===== config.mk =====
export PLATFORM = ihp-sg13g2
export DESIGN_NAME = pay_validator_fsm
export DESIGN_NICKNAME = d
export VERILOG_FILES = /design/src/rtl/pay_validator_fsm.sv
export SDC_FILE = /design/constraint.sdc
export NUM_CORES = 1
export LEC_CHECK = 0
export BUFFER_PORTS_ARGS = -buffer_cell sg13g2_buf_2
export CAP_MARGIN = 20
export CORE_UTILIZATION = 56
export DETAILED_ROUTE_END_ITERATION = 7
export MAX_ROUTING_LAYER = Metal4
export PLACE_DENSITY_LB_ADDON = 0.15
export REMOVE_ABC_BUFFERS = 1
export SKIP_LAST_GASP = 1
export SYNTH_ARGS = -nofsm -noshare
export SYNTH_HDL_FRONTEND = slang
export SYNTH_SLANG_ARGS = --single-unit

===== constraint.sdc =====
create_clock -name clk -period 1.8 [get_ports clk]
set_clock_uncertainty 0.15 [all_clocks]
set_input_delay 0.09 -clock clk [delete_from_list [all_inputs] [get_ports clk]]
set_output_delay 0.09 -clock clk [all_outputs]
set_load 0.01 [all_outputs]

===== src/rtl/pay_validator_fsm.sv =====
// Payment validator: accumulates coin credit, checks a selected price and hands the vend/refund result to the dispenser.
// Optional feature macro: PAY_TIMEOUT_EN (auto-refund after TIMEOUT_CYC idle cycles in COLLECT).
module pay_validator_fsm #(
    parameter int AMT_W       = 8,
    parameter int PRICE_W     = 6,
    parameter int COIN_W      = 4,
    parameter int TIMEOUT_CYC = 255
) (
    input  logic               clk,
    input  logic               rst,
    input  logic               coin_valid,
    input  logic [COIN_W-1:0]  coin_val,
    output logic               coin_ready,
    input  logic               sel_valid,
    input  logic [PRICE_W-1:0] price,
    input  logic               cancel,
    input  logic               out_ready,
    output logic               vend_valid,
    output logic               refund_valid,
    output logic [AMT_W-1:0]   change,
    output logic [AMT_W-1:0]   credit,
    output logic               short_err,
    output logic               ovf_err
);

    typedef enum logic [1:0] {IDLE, COLLECT, VEND, REFUND} state_t;

    state_t           state, state_n;
    logic [AMT_W-1:0] credit_n, change_n;
    logic             vend_n, refund_n, short_n, ovf_n, ready_n;
    logic [AMT_W:0]   sum;
    logic [AMT_W-1:0] price_ext;
    logic             coin_take, coin_acc, tmo;

    // Carry bit of sum flags a coin that would overflow the credit register.
    assign sum       = {1'b0, credit} + (AMT_W+1)'(coin_val);
    assign price_ext = AMT_W'(price);
    assign coin_take = coin_valid & coin_ready & ~cancel & ~sel_valid;
    assign coin_acc  = coin_take & ~sum[AMT_W];

`ifdef PAY_TIMEOUT_EN
    localparam int             TMR_W    = $clog2(TIMEOUT_CYC + 1);
    localparam logic [TMR_W-1:0] TMR_LOAD = TMR_W'(TIMEOUT_CYC - 1);

    logic [TMR_W-1:0] timer, timer_n;

    // Down-counter loaded on COLLECT entry and on every coin/short event; zero means expired.
    assign tmo = (timer == '0);

    always_comb begin
        timer_n = timer;
        if (state_n != COLLECT)
            timer_n = '0;
        else if (state != COLLECT || coin_acc || short_n)
            timer_n = TMR_LOAD;
        else
            timer_n = timer - 1'b1;
    end

    always_ff @(posedge clk or posedge rst) begin
        if (rst) timer <= '0;
        else     timer <= timer_n;
    end
`else
    assign tmo = 1'b0;
`endif

    always_comb begin
        state_n  = state;
        credit_n = credit;
        change_n = change;
        short_n  = 1'b0;
        ovf_n    = 1'b0;
        case (state)
            IDLE, COLLECT: begin
                if (cancel && state == COLLECT) begin
                    change_n = credit;
                    state_n  = REFUND;
                end else if (sel_valid) begin
                    if (credit >= price_ext) begin
                        change_n = credit - price_ext;
                        state_n  = VEND;
                    end else begin
                        short_n = 1'b1;
                    end
                end else if (coin_take) begin
                    if (state == IDLE) begin
                        credit_n = AMT_W'(coin_val);
                        state_n  = COLLECT;
                    end else if (sum[AMT_W]) begin
                        ovf_n = 1'b1;
                    end else begin
                        credit_n = sum[AMT_W-1:0];
                    end
                end else if (tmo && state == COLLECT) begin
                    change_n = credit;
                    state_n  = REFUND;
                end
            end
            VEND, REFUND: begin
                if (out_ready) begin
                    credit_n = '0;
                    change_n = '0;
                    state_n  = IDLE;
                end
            end
            default: state_n = IDLE;
        endcase
        vend_n   = (state_n == VEND);
        refund_n = (state_n == REFUND);
        ready_n  = (state_n == IDLE) || (state_n == COLLECT);
    end

    always_ff @(posedge clk or posedge rst) begin
        if (rst) begin
            state        <= IDLE;
            credit       <= '0;
            change       <= '0;
            vend_valid   <= 1'b0;
            refund_valid <= 1'b0;
            short_err    <= 1'b0;
            ovf_err      <= 1'b0;
            coin_ready   <= 1'b0;
        end else begin
            state        <= state_n;
            credit       <= credit_n;
            change       <= change_n;
            vend_valid   <= vend_n;
            refund_valid <= refund_n;
            short_err    <= short_n;
            ovf_err      <= ovf_n;
            coin_ready   <= ready_n;
        end
    end

endmodule


# Word-level counts from Yosys, hierarchy flattened
# Index checks and enable logic that the tools add are counted.
[classes] addsub=2 n_mul=0 div=0 order_cmp=1 n_eq_ne=13 n_shift=0 n_mux=28 bitwise=5 n_reduce_logical=8
[ops] op="$mux W8" count=9
[ops] op="$pmux W8 S2" count=2
[ops] op="$mux W2" count=6
[ops] op="$mux W1" count=10
[ops] op="$add A8 B4 Y9" count=1
[ops] op="$ne A3 B3 Y1 const B" count=3
[ops] op="$eq A2 B2 Y1 const B" count=4
[ops] op="$ge A8 B6 Y1" count=1
[ops] op="$ne A2 B2 Y1 const B" count=4
[ops] op="$sub A8 B6 Y8" count=1
[ops] op="$reduce_and A5 Y1" count=1
[ops] op="$eq A2 B1 Y1 const B" count=2
[ops] op="$logic_not A2 Y1" count=2
[ops] op="$pmux W2 S2" count=1
[ops] op="$reduce_or A2 Y1" count=2
[ops] op="$and A1 B1 Y1" count=3
[ops] op="$reduce_and A3 Y1" count=1
[ops] op="$not A1 Y1" count=2
[ops] op="$logic_and A1 B1 Y1" count=1
[ops] op="$logic_or A1 B1 Y1" count=1
[totals] reg_bits=23 latchBits=0 mem_bits_rw=0 romBits=0 output_inout_bits=21 word_cells=65 n_memories=0

# Longest topological paths before layout
[depth] depth_word=9 depth_mapped=10

# Least setup slack after synthesis
# No wires, ideal clock.
[synth_path] path_type="register -> register" startpoint="register credit[0]" endpoint="register credit[7]" setup_ps=119 arrival_time_ps=1169 required_ps=1531 setup_slack_ps=362 stages_incl_launch_ff=8 path_buffers=0 period_less_slack_ps=1438 cell_sequence="dfrbpq_1 a21o_1 a21oi_2 o21ai_1 and2_1 nand3_1 a21o_1 a21o_1"
[synth_between] elab_chain_cells=7 elab_cells_between_ends=9
[synth_rtl] item="from (decl)" line="21" text="output logic [AMT_W-1:0] credit,"
[synth_rtl] item="from (signal assigned)" line="126" text="credit <= credit_n;"
[synth_rtl] item="$add A8 B4 Y9 (*)" line="36" text="assign sum = {1'b0, credit} + (AMT_W+1)'(coin_val);"
[synth_rtl] item="$mux W8" line="90" text="end else if (sum[AMT_W]) begin"
[synth_rtl] item="$mux W8" line="87" text="if (state == IDLE) begin"
[synth_rtl] item="$mux W8" line="86" text="end else if (coin_take) begin"
[synth_rtl] item="$mux W8" line="79" text="end else if (sel_valid) begin"
[synth_rtl] item="$mux W8" line="76" text="if (cancel && state == COLLECT) begin"
[synth_rtl] item="$pmux W8 S2" line="74" text="case (state)"
# Mark *: on every way between the ends. The rest lies on a longest branch, timed or not. The select of a mux whose other input is x is not followed.
# A chain may end at the register's enable or synchronous reset.

# Worst setup path in the final report
[layout_path] startpoint="register state[0]" endpoint="register change[2]"
[layout_between] elab_chain_cells=4 elab_cells_between_ends=13
[layout_rtl] item="from (decl)" line="28" text="state_t state, state_n;"
[layout_rtl] item="from (signal assigned)" line="125" text="state <= state_n;"
[layout_rtl] item="$eq A2 B1 Y1 (tied with other cells)" line="74, 76"
[layout_rtl] item="$reduce_or A2 Y1 or $logic_and A1 B1 Y1 (tied branches)" line="74, 76"
[layout_rtl] item="$ne A3 B3 Y1 (no line) (tied with other cells)"
[layout_rtl] item="$reduce_and A3 Y1 (no line) or $pmux W8 S2 (tied branches)"
[layout_rtl] item="to (signal assigned)" line="127" text="change <= change_n;"
[layout_rtl] item="to (decl)" line="20" text="output logic [AMT_W-1:0] change,"
# Several ways; a longest one is shown, not always the timed one.

==> flow_metrics.py <==
metrics = {
    "grt": {
        "busiest_layer": "Metal2",
        "metal2_usage_pct": 20.7,
        "metal3_usage_pct": 10.1,
        "grt_usage_pct": 10.2,
        "grt_max_degree": 9,
        "grt-ovfl-total": 0,
        "grt_pass1_vias": 1590,
        "grt_pass1_wl_mm": 9.85,
        "grtUsagemetal4_pct": 0,
        "antenna_found_initial": 0,
    },
    "floorplanning": {
        "core_area_mm2": 0.00493,
        "taps": 0,
        "rows": 18,
        "fp.dieH_um": 108,
        "fp.dieW_um": 108,
        "die-area_mm2": 0.0117,
        "start_util_pct": 60.6,
        "ioPinCount": 37,
    },
    "setup_path": {
        "worstPathArrival_ns": 1.57,
        "cp_max_fo": 8,
        "crit_required_ns": 1.73,
        "crit_type": "flop to flop",
        "critPathLaunchType": "flop",
        "critPathCaptureType": "flop",
    },
    "power": {
        "comb_power_share_pct": 43.8,
        "p_per_area_mw_per_mm2": 671,
        "leakage_uw": 0.112,
        "p_int_uw": 1480,
        "seq_power_share_pct": 46.9,
        "p_clk_share_pct": 9.3,
        "power.switching_uw": 778,
        "power_uw": 2260,
        "max-vdd-ir-drop_mv": 6.98,
        "swShare_pct": 34.4,
    },
    "yosys": {
        "synth.largest_area_cell": "dfrbpq_1",
        "synth_top_area_share_pct": 37.7,
        "synthTopCellsByCount": "24 x nand2_1, 23 x dfrbpq_1, 19 x o21ai_1",
        "synth_most_common_cell": "nand2_1",
        "yosysWarnings": 1,
        "synth_ff_type": "dfrbpq_1",
        "synth_cell_type_count": 31,
        "ys_seq_area_share_pct": 37.7,
        "synth_area_leaders": "dfrbpq_1 38%, nand2_1 5.8%, o21ai_1 5.8%",
        "ys_ff_latch": 23,
        "syn_area_mm2": 0.00299,
        "post_synth.cell_area_avg_um2": 14.3,
        "syn_inst": 209,
    },
    "sta": {
        "min_period_over_period_pct": 91.3,
        "rsz0062_at_grt": "no",
        "relSlewSlack_pct": 91.6,
        "timing.fmax_ghz": 0.609,
        "fin_tns_setup_ns": 0,
        "tightest_slew_ns": 0.211,
        "drv_slew": 0,
        "hold_violations": 0,
        "min_period_ns": 1.64,
        "drv_fanout": 0,
        "finalSetupViolCount": 0,
        "fin_ws_ns": 0.157,
    },
    "placed_design": {
        "dp_hpwl_mm": 4.97,
        "globalplace.congestion": 0.601,
        "dpl_cell_area_mm2": 0.00325,
        "io_buffers": 36,
        "dp_worst_setup_slack_ns": 0.140,
    },
    "drt": {
        "vias": 1626,
        "wl_mm": 6.05,
        "drtIter0Drc": 118,
        "routedWlPerCell_um": 23.5,
        "ant_nets": 0,
        "dr.pass1.iters": 4,
        "vias_per_cell": 6.33,
        "drc": 0,
    },
    "clock_tree": {
        "cts_tree": "done",
        "clock_path_buffers": 2,
        "cts_sinks": 23,
        "htree_levels": 2,
        "root_buffer": "buf_4",
        "cts_made_buffers": 5,
        "clk_pin_slew_ns": 0.04,
        "clk_latency_ns": 0.19,
    },
    "flow_run": {
        "cap_viol_max_count": 0,
    },
    "final_layout": {
        "final_area_mm2": 0.00337,
        "nets": 274,
        "areaGrowthSynthToFinish_pct": 12.7,
        "fillCellCount": 269,
        "diodes": 0,
        "final_util_pct": 68.4,
        "drive_gt1_share_pct": 19.8,
    },
    "min_path": {
        "hold_path.class": "input pin to flop",
    },
    "run_status": {
        "status": "finished, final reports clean",
    },
}
[final cells by class]
type                       instances  area, um2  area share [%]
multi-input combinational        166       1650            49.0
timing repair buffer              50        446            13.2
sequential                        23       1130            33.5
inverter                          12       65.3            1.94
clock buffer                       5       72.6            2.15
clock inverter                     1       5.44           0.161
[critical path, cell delays in order (launching register included)]
cell	delay, ns
dfrbpq_1	0.27
nor2b_2	0.19
and2_1	0.18
nor2_2	0.05
a221oi_1	0.21
a22oi_1	0.17
buf_1	0.17
a21o_1	0.14
[path summary, 6_finish.rpt]
path	startpoint	to	slack [ns]	depth (start not counted)
worst min register to register	change[4]$_DFFE_PP0P_	change[4]$_DFFE_PP0P_	0.13	2
worst min-delay path	out_ready	state[1]$_DFF_PP0_	0.03	3
worst max register to register	state[0]$_DFF_PP0_	change[2]$_DFFE_PP0P_	0.16	7
min in group asynchronous	rst	state[1]$_DFF_PP0_	0.10	2
worst max-delay path	state[0]$_DFF_PP0_	change[2]$_DFFE_PP0P_	0.16	7
max in group asynchronous	rst	credit[2]$_DFFE_PP0P_	1.01	4
[timing repair]
action,CTS,global route
setup buffers,0,1
resized for setup,0,1
hold buffers,2,0
setup endpoints to repair,0,3
endpoints found under the hold margin,2,0
[cells by family (layout without fill, tap and decap cells)]
family	after synthesis	after routing	share of synthesized area, %
flops	23	23	37.7
mux	5	5	3.03
xor+xnor	9	9	4.37
buf+inv	20	68	7.04
compound gates	56	56	19.7
simple gates	96	96	28.2
[cells in the final DEF, fill, tap and decap left out, drive strengths merged, types with 6 or more instances in the layout]
cell    synthesis  final
nor2           18     18
dfrbpq         23     23
a21oi          18     18
nor3           11     11
nor2b           7      7
a21o           11     11
nand2          26     26
o21ai          19     19
nand3          11     11
xnor2           6      6
buf             8     53
inv            12     13
nand2b         10     10
[layer usage]
metal   routed length [um]  vias up  share of wire, %
Metal3                2370       64                39
Metal1                   -      840                 -
Metal2                3360      722                56
Metal4                 320        0               5.3
Metal5                   0        -                 0
[flip-flops by register name, summed over array words and instances (netlist names)]
register,cells
ovf_err,1
vend_valid,1
refund_valid,1
credit,8
short_err,1
state,2
coin_ready,1
change,8
[power groups by stage]
stage	Clock (uW)	Combinational, uW	Sequential (uW)
after global routing	235	1110	1080
after global placement	0	948	1060
after floorplan	0	601	1100
after CTS	216	987	1060
final	210	992	1060
after detailed placement	0	981	1070
[through the flow]
| step | std cells | hold slack [ns] |
|---|---|---|
| 2_1_floorplan | 201 | 0.0668 |
| 3_3_place_gp | 248 | 0.121 |
| 3_5_place_dp | 248 | 0.127 |
| 4_1_cts | 256 | 0.0242 |
| 5_1_grt | 257 | 0.0379 |
| 6_report | 257 | 0.0322 |
(Power assumes the default switching activity.)
